===== src/rtl/dbg_pkg.sv =====
// Shared types and constants for the debug run-control sequencer.
package dbg_pkg;

  typedef enum logic [2:0] {
    RUN,
    DRAIN,
    HALTED,
    STEP_ISSUE,
    STEP_WAIT
  } run_state_t;

  localparam logic [1:0] CAUSE_NONE   = 2'b00;
  localparam logic [1:0] CAUSE_HALT   = 2'b01;
  localparam logic [1:0] CAUSE_EBREAK = 2'b10;
  localparam logic [1:0] CAUSE_STEP   = 2'b11;

  localparam logic [31:0] NOP_INSTR = 32'h0000_0013;

endpackage


===== src/rtl/dbg_drain_counter.sv =====
// Loadable down-counter that saturates at zero; done is high while the count is zero.
module dbg_drain_counter #(
  parameter int unsigned WIDTH = 2
) (
  input  logic             clk,
  input  logic             rst_n,
  input  logic             load,
  input  logic [WIDTH-1:0] load_val,
  output logic             done
);

  logic [WIDTH-1:0] cnt_q;

  always_ff @(posedge clk or negedge rst_n) begin
    if (!rst_n) begin
      cnt_q <= '0;
    end else if (load) begin
      cnt_q <= load_val;
    end else if (cnt_q != '0) begin
      cnt_q <= cnt_q - WIDTH'(1);
    end
  end

  assign done = (cnt_q == '0);

endmodule


===== src/rtl/dbg_run_ctrl.sv =====
// Debug run-control sequencer: halt/resume/step/ebreak handling with pipeline drain.
// Define DBG_HALT_ON_RESET_EN to come out of reset parked in HALTED.
module dbg_run_ctrl #(
  parameter int unsigned DRAIN_CYCLES = 2,
  parameter logic [31:0] NOP_INSTR    = dbg_pkg::NOP_INSTR
) (
  input  logic        clk,
  input  logic        rst_n,
  input  logic        dbg_halt_req,
  input  logic        dbg_resume_req,
  input  logic        dbg_step_req,
  input  logic        ebreak_hit,
  input  logic [31:0] id_pc,
  input  logic [31:0] pc_if,
  output logic        fetch_stall,
  output logic        inject_nop,
  output logic        squash_id,
  output logic        dbg_halted,
  output logic        dbg_ack,
  output logic [31:0] dpc,
  output logic [1:0]  dcause
);

  import dbg_pkg::*;

  localparam int unsigned CW = $clog2(DRAIN_CYCLES + 2);

`ifdef DBG_HALT_ON_RESET_EN
  localparam run_state_t RST_STATE = HALTED;
  localparam logic       RST_PARK  = 1'b1;
`else
  localparam run_state_t RST_STATE = RUN;
  localparam logic       RST_PARK  = 1'b0;
`endif

  // The IF/ID mux uses NOP_INSTR directly; it must be an OP-IMM that writes x0.
  if (NOP_INSTR[6:0] != 7'b0010011 || NOP_INSTR[11:7] != 5'd0) begin : g_bad_nop
    $error("NOP_INSTR must be an OP-IMM instruction writing x0");
  end
  if (DRAIN_CYCLES < 1) begin : g_bad_drain
    $error("DRAIN_CYCLES must be at least 1");
  end

  run_state_t    state_q, state_d;
  logic          cnt_load;
  logic [CW-1:0] cnt_load_val;
  logic          cnt_done;

  // keep_q marks a dpc already captured from an ebreak, so the drain end must not overwrite it.
  logic          keep_q, keep_d;
  logic          stall_d, inject_d, halted_d, ack_d;
  logic [31:0]   dpc_d;
  logic [1:0]    dcause_d;

  dbg_drain_counter #(
    .WIDTH (CW)
  ) u_drain_counter (
    .clk      (clk),
    .rst_n    (rst_n),
    .load     (cnt_load),
    .load_val (cnt_load_val),
    .done     (cnt_done)
  );

  always_ff @(posedge clk or negedge rst_n) begin
    if (!rst_n) begin
      state_q     <= RST_STATE;
      fetch_stall <= RST_PARK;
      inject_nop  <= RST_PARK;
      dbg_halted  <= RST_PARK;
      dbg_ack     <= 1'b0;
      dpc         <= '0;
      dcause      <= CAUSE_NONE;
      keep_q      <= 1'b0;
    end else begin
      state_q     <= state_d;
      fetch_stall <= stall_d;
      inject_nop  <= inject_d;
      dbg_halted  <= halted_d;
      dbg_ack     <= ack_d;
      dpc         <= dpc_d;
      dcause      <= dcause_d;
      keep_q      <= keep_d;
    end
  end

  always_comb begin
    state_d      = state_q;
    cnt_load     = 1'b0;
    cnt_load_val = CW'(DRAIN_CYCLES - 1);
    unique case (state_q)
      RUN: begin
        if (ebreak_hit || dbg_halt_req) begin
          state_d  = DRAIN;
          cnt_load = 1'b1;
        end
      end
      DRAIN:      if (cnt_done) state_d = HALTED;
      HALTED: begin
        if (dbg_resume_req)    state_d = RUN;
        else if (dbg_step_req) state_d = STEP_ISSUE;
      end
      STEP_ISSUE: begin
        state_d      = STEP_WAIT;
        cnt_load     = 1'b1;
        cnt_load_val = CW'(DRAIN_CYCLES);
      end
      STEP_WAIT:  if (cnt_done) state_d = HALTED;
      default:    state_d = RUN;
    endcase
  end

  always_comb begin
    dpc_d    = dpc;
    dcause_d = dcause;
    keep_d   = keep_q;
    ack_d    = 1'b0;
    unique case (state_q)
      RUN: begin
        if (ebreak_hit) begin
          dpc_d    = id_pc;
          dcause_d = CAUSE_EBREAK;
          keep_d   = 1'b1;
        end else if (dbg_halt_req) begin
          dcause_d = CAUSE_HALT;
          ack_d    = 1'b1;
          keep_d   = 1'b0;
        end
      end
      DRAIN: begin
        if (cnt_done) begin
          if (!keep_q) dpc_d = pc_if;
          keep_d = 1'b0;
        end
      end
      HALTED:     ack_d = dbg_resume_req || dbg_step_req;
      STEP_ISSUE: keep_d = 1'b0;
      STEP_WAIT: begin
        if (ebreak_hit) begin
          dpc_d    = id_pc;
          dcause_d = CAUSE_EBREAK;
          keep_d   = 1'b1;
        end else if (cnt_done && !keep_q) begin
          dpc_d    = pc_if;
          dcause_d = CAUSE_STEP;
        end
        if (cnt_done) keep_d = 1'b0;
      end
      default: ;
    endcase
    stall_d  = !(state_d inside {RUN, STEP_ISSUE});
    inject_d = stall_d;
    halted_d = (state_d == HALTED);
  end

  assign squash_id = ebreak_hit && (state_q == RUN || state_q == STEP_WAIT);

endmodule


===== config.mk =====
export PLATFORM = ihp-sg13g2
export DESIGN_NAME = dbg_run_ctrl
export DESIGN_NICKNAME = d
export VERILOG_FILES = /design/src/rtl/dbg_pkg.sv /design/src/rtl/dbg_drain_counter.sv /design/src/rtl/dbg_run_ctrl.sv
export SDC_FILE = /design/constraint.sdc
export NUM_CORES = 1
export LEC_CHECK = 0
export BUFFER_PORTS_ARGS = -buffer_cell sg13g2_buf_2
export CAP_MARGIN = 30
export CORE_MARGIN = 20
export CORE_UTILIZATION = 49
export DETAILED_ROUTE_END_ITERATION = 12
export MAX_ROUTING_LAYER = Metal4
export PLACE_DENSITY = 0.79
export SLEW_MARGIN = 10
export SYNTH_ARGS = -nofsm -noshare
export SYNTH_HDL_FRONTEND = slang
export SYNTH_SLANG_ARGS = --single-unit

===== constraint.sdc =====
create_clock -name clk -period 1.15 [get_ports clk]
set_clock_uncertainty 0.1 [all_clocks]
set_input_delay 0.0575 -clock clk [delete_from_list [all_inputs] [get_ports clk]]
set_output_delay 0.0575 -clock clk [all_outputs]
set_load 0.01 [all_outputs]

==> results.md, run 1 <==
* Worst path cell trace: buf_4, buf_1, or2_1, a221oi_1, a21oi_1, a221oi_1
* Fill count at 613
* Synth cell types at 29
* Die Width at 151 um
* IO Count at 109
* Post-Syn Nets at 440
* Top Layer Used: Metal4
* Max-fanout violation count at 0
* Final Max Tran Viols at 0
* CTS root buffer: buf_4
* Slowest-stage cell, CP: dfrbpq_2
* Top FF cell, synth: dfrbpq_1
* Worst-Skew Late Latency at 230 ps
* #FFs+latches synth at 43
* GPL Wtd Cong at 0.653
* Initial antenna violation count at 0
* CP Launch Type: register
* Psw at 0.00304 W
* Synth top area share at 34.9%
* VDD IR-drop max at 12.8 mV
* Share of cells above drive strength 1 at 32.8%
* Leak at 303 nW
* Placed insts at 523
* DR pass1 iterations at 4
* Comb pwr share at 56.5%
* DP Area at 7240 sq um
* Top cell type by total area after synthesis: dfrbpq_1
* DRT Metal2 WL at 8.07 mm
* Internal power at 0.00618 W
* Largest net degree at the start of global routing at 9
* Critical Path RT at 1140 ps
* Avg Inst Size Synth at 16.3 sq um
* Synth cell count leaders: dfrbpq_1 (43), a21oi_1 (37), a221oi_1 (34), a22oi_1 (34), mux2_1 (34)
* Pwr dens at 1200 nW/um^2
* Max-Cap Viols at 0
* Failing checks: setup timing
* Metal4 wire length at 784 um
* Vias in the first global route at 3573
* Die Area at 22800 sq um
* DR DRC count at 0
* Worst Path Max Fanout at 4
* Core area at 11700 sq um
* Slowest stage delay, CP at 200 ps
* Finished Cell Area at 7710 sq um
* Seq/Total Area, Yosys at 34.9%
* Post-route minimum period at 1190 ps
* Min-Delay Path Class: in2reg
* Warnings from Yosys at 1
* CP Capture Type: register
* Final core occ at 65.7%
* TritonCTS Sinks at 43
* Storage cell area at 2120 sq um
* Die Ht at 151 um
* Reg2reg setup slack at -40 ps
* # setup viols final at 23
* Area of the multi-input gates at 3270 sq um
* Path type of the worst setup path: reg2reg
* Cts bufs inserted at 9
* Net count, final at 622
* Arrival time worst endpoint at 1180 ps
* Status: finished with violations
* Flop pwr share at 36.4%
* WL Metal3 at 6.72 mm
* Final Hold Fails at 0
* Non-Filler Instances at 555
* Tap cells at 0
* Routed length per instance at 28.1 um
* H-tree depth at 3
* Synth Instances at 370
* Fmax at 0.842 GHz
* CTS tree: done
* CP top delay family: compound AO/OA/AOI/OAI gates
* First-pass GRT wire length at 23.0 mm
* N_diodes at 0
* CP bufs+invs at 2
* Max-slew headroom at 90.0%
* Area of the mapped netlist at 6050 sq um
* Final WL at 15.6 mm
* Sw frac at 33.0%
* Post-route ant nets at 0
* Critical path's most frequent cell: a221oi_1
* Clock power frac at 7.1%
* Synthesis-to-finish area growth at 27.6%
* Worst Tran Pin Value at 250 ps
* Rows at 28
* GRT overflow at 0
* Post-DP HPWL at 12.3 mm
* RSZ-0062 raised after global routing: yes
* Starting density of the core at 51.5%
* Vias per cell at 6.62
* Routed vias at 3672
* GRT Total Usage at 12.3%
* Port Buf Inserts at 108
* DR iter-0 viols at 311
* Top-count cell post-synth: dfrbpq_1
* Setup WS post-layout at -38.1 ps
* Synth top area cells: dfrbpq_1 (35%), mux2_1 (10%), a221oi_1 (8.2%), a21o_1 (6.7%), a22oi_1 (6.1%)
* Period utilisation layout at 103%
* Clk pin slew, worst setup/hold paths at 50 ps
* Clock Path Buffers at 2
## flip-flops by register name, summed over array words and instances (netlist names)
signal,count
dpc,32
state_q,3
dcause,2
u_drain_counter.cnt_q,2
dbg_ack,1
dbg_halted,1
inject_nop,1
keep_q,1
## placed cells by master (no fill, tap or decap), types with 5 or more instances in the layout
| master | instances |
|---|---|
| buf_1 | 58 |
| inv_1 | 7 |
| dfrbpq_1 | 37 |
| mux2_1 | 34 |
| buf_4 | 16 |
| a21oi_1 | 37 |
| nor2_1 | 5 |
| buf_8 | 13 |
| buf_2 | 130 |
| nand2_1 | 7 |
| a22oi_1 | 34 |
| a221oi_1 | 34 |
| and2_1 | 32 |
| o21ai_1 | 8 |
| nand3_1 | 33 |
| a21o_1 | 32 |
| dfrbpq_2 | 6 |
## power groups by stage
stage	clock network, W	registers (W)	logic (W)
after floorplan	0	0.00343	0.00335
after global routing	0.000730	0.00342	0.00558
after detailed placement	0	0.00337	0.00479
final	0.000656	0.00336	0.00521
after CTS	0.000667	0.00337	0.00494
after global placement	0	0.00335	0.00461
## per-stage QoR
stage          TNS [ps]  hold WS [ps]  total power [W]  worst slack, ps
2_1_floorplan         0          54.5          0.00678             8.57
3_3_place_gp       -247           188          0.00797            -22.5
3_5_place_dp      -1180           188          0.00816            -67.0
4_1_cts            -239          21.8          0.00898            -25.9
5_1_grt           -1970          15.6          0.00974            -72.9
6_report           -275          35.3          0.00922            -38.1
## per-layer routing
| metal | GRT usage [%] | up-vias |
|---|---|---|
| Metal5 | - | - |
| Metal1 | - | 1810 |
| Metal2 | 22.9 | 1678 |
| Metal4 | 0.246 | 0 |
| Metal3 | 13.4 | 184 |
## timing repair
item | CTS | global route
endpoints found under the hold margin | 2 | 0
resized for setup | 18 | 17
setup buffers | 6 | 9
endpoints found under the setup margin | 31 | 38
hold buffers | 3 | 0
pin swaps | 6 | 14
## path summary, 6_finish.rpt
check | depth (start not counted) | end | from
max in group asynchronous | 2 | dpc[23] | rst_n
min in group asynchronous | 2 | dpc[10] | rst_n
hold reg to reg | 2 | dcause[1] | dcause[1]
setup reg to reg | 6 | keep_q | u_drain_counter.cnt_q[0]
setup / recovery | 6 | keep_q | u_drain_counter.cnt_q[0]
hold / removal | 4 | dpc[3] | pc_if[3]
## cell type report
class                      count  share of cell area [%]
multi-input combinational    281                    42.3
timing repair buffer         213                    27.8
inverter                       4                   0.329
clock buffer                   9                    1.69
clock inverter                 5                   0.353
sequential                    43                    27.4
## kinds of logic after synthesis
family / after synthesis / share of synthesized area, %
AOI/OAI and AO/OA: 146 / 28.0
buffers and inverters: 46 / 11.6
DFF: 43 / 34.9
muxes: 34 / 10.2
and+or+nand+nor: 101 / 15.3
## worst register-to-register path, delay by kind of cell (launching register included)
kind                   cells  stage delay [ps]
and+or+nand+nor            1              160
DFF                        1              200
AOI/OAI and AO/OA          3              420
buffers and inverters      2              170
Note: power is estimated with default switching activity, not from simulation.
==> inputs of run 2 (changes only) <==
--- a/config.mk
+++ b/config.mk
@@ -8,10 +8,10 @@
 export BUFFER_PORTS_ARGS = -buffer_cell sg13g2_buf_2
 export CAP_MARGIN = 30
 export CORE_MARGIN = 20
-export CORE_UTILIZATION = 49
+export CORE_UTILIZATION = 54
 export DETAILED_ROUTE_END_ITERATION = 12
 export MAX_ROUTING_LAYER = Metal4
-export PLACE_DENSITY = 0.79
+export PLACE_DENSITY = 0.82
 export SLEW_MARGIN = 10
 export SYNTH_ARGS = -nofsm -noshare
 export SYNTH_HDL_FRONTEND = slang
==> constraint.sdc (replaced) <==
create_clock -name clk -period 1.1 [get_ports clk]
set_clock_uncertainty 0.1 [all_clocks]
set_input_delay 0.055 -clock clk [delete_from_list [all_inputs] [get_ports clk]]
set_output_delay 0.055 -clock clk [all_outputs]
set_load 0.01 [all_outputs]
==> results.md, run 2 (synthesized netlist as in run 1, its figures left out) <==
* Status: finished with violations (unchanged)
* Failing checks: setup timing (unchanged)
* Core area at 10800 sq um (was 11700 sq um)
* Port Buf Inserts at 108 (unchanged)
* Sw frac at 32.2% (was 33.0%)
* Worst Tran Pin Value at 223 ps (was 250 ps)
* Most common cell after layout, fill and taps aside: buf_2 (unchanged)
* Clock Path Buffers at 2 (unchanged)
* Flop pwr share at 35.9% (was 36.4%)
* Leak at 247 nW (was 303 nW)
* RSZ-0062 raised after global routing: yes (unchanged)
* Slowest-stage cell, CP: dfrbpq_2 (unchanged)
* Max-slew headroom at 91.1% (was 90.0%)
* Comb pwr share at 57.2% (was 56.5%)
* Non-Filler Instances at 561 (was 555)
* Fmax at 0.865 GHz (was 0.842 GHz)
* Routed length per instance at 26.9 um (was 28.1 um)
* DR pass1 iterations at 4 (unchanged)
* Most frequent cells in the layout: buf_2 (138), buf_1 (50), dfrbpq_1 (38) (was buf_2 (130), buf_1 (58), a21oi_1 (37), dfrbpq_1 (37))
* Max-Cap Viols at 0 (unchanged)
* Largest net degree at the start of global routing at 9 (unchanged)
* Area of the multi-input gates at 3260 sq um (was 3270 sq um)
* CP Capture Type: register (unchanged)
* VDD IR-drop max at 17.9 mV (was 12.8 mV)
* CP bufs+invs at 2 (unchanged)
* Synthesis-to-finish area growth at 29.4% (was 27.6%)
* Post-DP HPWL at 12.1 mm (was 12.3 mm)
* Clk pin slew, worst setup/hold paths at 50 ps (about the same)
* Cts bufs inserted at 9 (unchanged)
* Critical Path RT at 1110 ps (was 1140 ps)
* Share of cells above drive strength 1 at 34.2% (was 32.8%)
* Path type of the worst setup path: reg2reg (unchanged)
* CTS tree: done (unchanged)
* Final Hold Fails at 0 (unchanged)
* Die Area at 21300 sq um (was 22800 sq um)
* Pre-CTS setup slack at -150 ps (was -67.0 ps)
* Final Max Tran Viols at 0 (unchanged)
* Die Width at 146 um (was 151 um)
* Fill count at 499 (was 613)
* Clock power frac at 6.9% (was 7.1%)
* Net count, final at 628 (was 622)
* Starting density of the core at 56.1% (was 51.5%)
* N_diodes at 0 (unchanged)
* Pwr dens at 1250 nW/um^2 (was 1200 nW/um^2)
* GRT overflow at 0 (unchanged)
* Max reg flops at 32 (unchanged)
* Rows at 27 (was 28)
* GPL Wtd Cong at 0.691 (was 0.653)
* CP top delay family: buffers and inverters (was compound AO/OA/AOI/OAI gates)
* Worst Path Max Fanout at 8 (was 4)
* TritonCTS Sinks at 43 (unchanged)
* Period utilisation layout at 105% (was 103%)
* Worst-Skew Late Latency at 230 ps (about the same)
* GRT Total Usage at 12.9% (was 12.3%)
* Die Ht at 146 um (was 151 um)
* Post-route ant nets at 0 (unchanged)
* Worst path cell trace: nor3_2, a21oi_2, o21ai_1, buf_2, buf_8, mux2_1 (was buf_4, buf_1, or2_1, a221oi_1, a21oi_1, a221oi_1)
* Internal power at 0.00662 W (was 0.00618 W)
* Vias in the first global route at 3503 (was 3573)
* # setup viols final at 33 (was 23)
* DR iter-0 viols at 284 (was 311)
* DR DRC count at 0 (unchanged)
* Arrival time worst endpoint at 1170 ps (was 1180 ps)
* Final core occ at 72.6% (was 65.7%)
* CP Launch Type: register (unchanged)
* Psw at 0.00314 W (was 0.00304 W)
* First-pass GRT wire length at 22.8 mm (was 23.0 mm)
* Tap cells at 0 (unchanged)
* IO Count at 109 (unchanged)
* Initial antenna violation count at 0 (unchanged)
* Storage cell area at 2120 sq um (about the same)
* Final WL at 15.1 mm (was 15.6 mm)
* H-tree depth at 3 (unchanged)
* Most flops, register: dpc (unchanged)
* Vias per cell at 6.39 (was 6.62)
* Min-Delay Path Class: in2reg (unchanged)
* Setup WS post-layout at -56.1 ps (was -38.1 ps)
* Post-route minimum period at 1160 ps (was 1190 ps)
* Slowest stage delay, CP at 200 ps (about the same)
* CTS root buffer: buf_4 (unchanged)
* Largest registers: dpc x32, state_q x3 (unchanged)
* Routed vias at 3582 (was 3672)
* Placed insts at 531 (was 523)
* Max-fanout violation count at 0 (unchanged)
[run 2: changes by cell type in the layout (fill, tap and decap cells not counted), sizes merged]
cell	change
dlygate4sd3	+1
buf	+5
[run 2: cell type report]
type / instances / share of cell area, %
Clock buffer: 9 / 1.67
Sequential cell: 43 / 27.0
Timing Repair Buffer: 219 / 28.9
Clock inverter: 5 / 0.348
Multi-Input combinational cell: 281 / 41.7
Inverter: 4 / 0.301
[run 2: power groups by stage]
stage | clock network (W) | registers (W) | logic [W]
2_1_floorplan | 0 | 0.00359 | 0.00350
3_3_place_gp | 0 | 0.00350 | 0.00503
3_5_place_dp | 0 | 0.00352 | 0.00521
4_1_cts | 0.000688 | 0.00351 | 0.00541
5_1_grt | 0.000758 | 0.00356 | 0.00599
6_report | 0.000676 | 0.00350 | 0.00558
[run 2: per-layer routing]
| metal | vias up | GRT usage, % | wire, um |
|---|---|---|---|
| Metal3 | 161 | 14.0 | 6500 |
| Metal1 | 1814 | - | - |
| Metal2 | 1607 | 23.9 | 7630 |
| Metal5 | - | - | 0 |
| Metal4 | 0 | 0.281 | 970 |
[run 2: per-stage QoR]
step                instance area [sq um]  total power (W)  hold slack [ps]  setup TNS (ps)
detailed placement                   7380          0.00873              187           -2350
finish                               7820          0.00975             28.0           -1340
global placement                     7370          0.00854              183           -1070
global route                         7820           0.0103             19.9           -3120
CTS                                  7730          0.00960             19.3           -1210
floorplan                            6050          0.00709             52.0            -558
[run 2: path summary, 6_finish.rpt]
kind | from | to | slack, ps | cells past startpoint
min in group asynchronous | rst_n | dpc[3] | 360 | 2
hold / removal | pc_if[28] | dpc[28] | 30 | 4
hold reg to reg | dcause[1] | dcause[1] | 200 | 2
max in group asynchronous | rst_n | dpc[24] | 250 | 4
setup / recovery | u_drain_counter.cnt_q[1] | dpc[15] | -60 | 6
setup reg to reg | u_drain_counter.cnt_q[1] | dpc[15] | -60 | 6
[run 2: tightest hold or removal path, stage by stage]
cell and delay, ps:
buf_2 60, nand3_1 40, a22oi_1 60, mux2_1 110
[run 2: what timing repair did]
action | in CTS | in global routing
pin swaps | 5 | 11
hold buffers | 4 | 0
endpoints found under the setup margin | 36 | 39
resized for setup | 12 | 14
setup buffers | 8 | 4
endpoints found under the hold margin | 4 | 0
==> inputs of run 3 (changes only) <==
--- a/config.mk
+++ b/config.mk
@@ -8,10 +8,10 @@
 export BUFFER_PORTS_ARGS = -buffer_cell sg13g2_buf_2
 export CAP_MARGIN = 30
 export CORE_MARGIN = 20
-export CORE_UTILIZATION = 54
+export CORE_UTILIZATION = 40
 export DETAILED_ROUTE_END_ITERATION = 12
+export HOLD_SLACK_MARGIN = 0.03
 export MAX_ROUTING_LAYER = Metal4
-export PLACE_DENSITY = 0.82
 export SLEW_MARGIN = 10
 export SYNTH_ARGS = -nofsm -noshare
 export SYNTH_HDL_FRONTEND = slang
==> results.md, run 3 (synthesized netlist as in run 1, its figures left out) <==
* Status: finished with violations (unchanged)
* Failing checks: setup timing (unchanged)
* Final Max Tran Viols at 0 (unchanged)
* Max-Cap Viols at 0 (unchanged)
* Most frequent cells in the layout: buf_2 (138), buf_1 (49), dfrbpq_1 (37) (was buf_2 (138), buf_1 (50), dfrbpq_1 (38))
* CTS root buffer: buf_4 (unchanged)
* Die Ht at 163 um (was 146 um)
* Vias per cell at 6.10 (was 6.39)
* Worst Path Max Fanout at 8 (unchanged)
* Arrival time worst endpoint at 1170 ps (about the same)
* Vias in the first global route at 3638 (was 3503)
* Post-route minimum period at 1150 ps (was 1160 ps)
* DR pass1 iterations at 6 (was 4)
* DR DRC count at 0 (unchanged)
* First-pass GRT wire length at 23.9 mm (was 22.8 mm)
* Path type of the worst setup path: reg2reg (unchanged)
* Max-slew headroom at 90.3% (was 91.1%)
* WL Metal3 at 6.88 mm (was 6.50 mm)
* CP Launch Type: register (unchanged)
* Routed vias at 3574 (was 3582)
* Core area at 14300 sq um (was 10800 sq um)
* Die Area at 26500 sq um (was 21300 sq um)
* Setup WS post-layout at -51.4 ps (was -56.1 ps)
* Finished Cell Area at 8220 sq um (was 7820 sq um)
* Worst-Skew Late Latency at 240 ps (was 230 ps)
* DR iter-0 viols at 276 (was 284)
* Metal4 wire length at 473 um (was 970 um)
* Leak at 442 nW (was 247 nW)
* Post-route ant nets at 0 (unchanged)
* Most common cell after layout, fill and taps aside: buf_2 (unchanged)
* Most flops, register: dpc (unchanged)
* GRT Total Usage at 10.9% (was 12.9%)
* GRT overflow at 0 (unchanged)
* DP Area at 7250 sq um (was 7380 sq um)
* N_diodes at 0 (unchanged)
* Worst Tran Pin Value at 242 ps (was 223 ps)
* Largest registers: dpc x32, state_q x3 (unchanged)
* Hold slack at 44.2 ps (was 28.0 ps)
* # setup viols final at 32 (was 33)
* RSZ-0062 raised after global routing: yes (unchanged)
* Critical Path RT at 1120 ps (was 1110 ps)
* CP Capture Type: register (unchanged)
* Die Width at 163 um (was 146 um)
* CTS tree: done (unchanged)
* Max reg flops at 32 (unchanged)
* Clk pin slew, worst setup/hold paths at 40 ps (was 50 ps)
* Routed length per instance at 26.6 um (was 26.9 um)
* Tap cells at 0 (unchanged)
* Rows at 31 (was 27)
* GPL Wtd Cong at 0.684 (was 0.691)
* Synthesis-to-finish area growth at 36.0% (was 29.4%)
* Share of cells above drive strength 1 at 32.9% (was 34.2%)
* Starting density of the core at 42.2% (was 56.1%)
* DRT Metal2 WL at 8.25 mm (was 7.63 mm)
* Clock Path Buffers at 2 (unchanged)
* TritonCTS Sinks at 43 (unchanged)
* Final Hold Fails at 0 (unchanged)
* Largest net degree at the start of global routing at 9 (unchanged)
* VDD IR-drop max at 17.4 mV (was 17.9 mV)
* Initial antenna violation count at 0 (unchanged)
* Final WL at 15.6 mm (was 15.1 mm)
* Post-DP HPWL at 12.1 mm (about the same)
* Period utilisation layout at 105% (about the same)
* Min-Delay Path Class: in2reg (unchanged)
* H-tree depth at 3 (unchanged)
* Pwr dens at 1180 nW/um^2 (was 1250 nW/um^2)
* Net count, final at 653 (was 628)
* Port Buf Inserts at 108 (unchanged)
* Max-fanout violation count at 0 (unchanged)
* Fmax at 0.869 GHz (was 0.865 GHz)
* IO Count at 109 (unchanged)
* Cts bufs inserted at 9 (unchanged)
-- run 3: final cells by class --
type | count | area (sq um)
clock buffer | 9 | 131
multi-input combinational | 281 | 3260
fill | 811 | 6120
clock inverter | 5 | 27.2
inverter | 4 | 23.6
timing repair buffer | 244 | 2670
sequential | 43 | 2120
-- run 3: stage by stage --
step	util (%)	worst slack, ps	setup TNS, ps	power, W	cells
after floorplan	-	-18.6	-558	0.00709	370
after global placement	50.5	-57.1	-1200	0.00828	528
after detailed placement	50.5	-96.0	-2370	0.00840	528
after CTS	55.4	-50.4	-1180	0.00930	573
after global routing	57.3	-111	-2970	0.0103	586
final	57.3	-51.4	-988	0.00968	586
-- run 3: per-layer routing --
| layer | part of all wire (%) | up-vias | track usage (%) |
|---|---|---|---|
| Metal5 | 0 | - | - |
| Metal4 | 3.0 | 0 | 0 |
| Metal3 | 44 | 108 | 12.0 |
| Metal2 | 53 | 1592 | 20.4 |
| Metal1 | - | 1874 | - |
-- run 3: repair_timing --
| action | CTS | global route |
|---|---|---|
| gates resized for setup | 15 | 36 |
| endpoints found under the hold margin | 30 | 1 |
| setup endpoints to repair | 37 | 40 |
| hold buffers | 29 | 1 |
| setup buffers | 2 | 12 |
| pin swaps | 4 | 28 |
-- run 3: worst max-delay path, cell delays in order (launching register included) --
cell and delay [ps]:
dfrbpq_2 250, buf_8 100, nor2_2 50, buf_1 90, buf_8 90, a221oi_1 150
a22oi_1 90, mux2_1 120
-- run 3: power breakdown --
part / internal (W) / switching, W / total (W)
registers: 0.00322 / 0.000299 / 0.00352
clock network: 0.000315 / 0.000388 / 0.000704
logic: 0.00303 / 0.00243 / 0.00546
-- run 3: final timing paths --
check | start | end | slack (ps) | cells past startpoint
worst max-delay path | state_q[2] | dpc[13] | -50 | 7
worst min-delay path | pc_if[19] | dpc[19] | 40 | 4
worst max register to register | state_q[2] | dpc[13] | -50 | 7
worst min register to register | dcause[1] | dcause[1] | 200 | 2
max in group asynchronous | rst_n | dpc[18] | 290 | 4
min in group asynchronous | rst_n | dpc[16] | 320 | 2
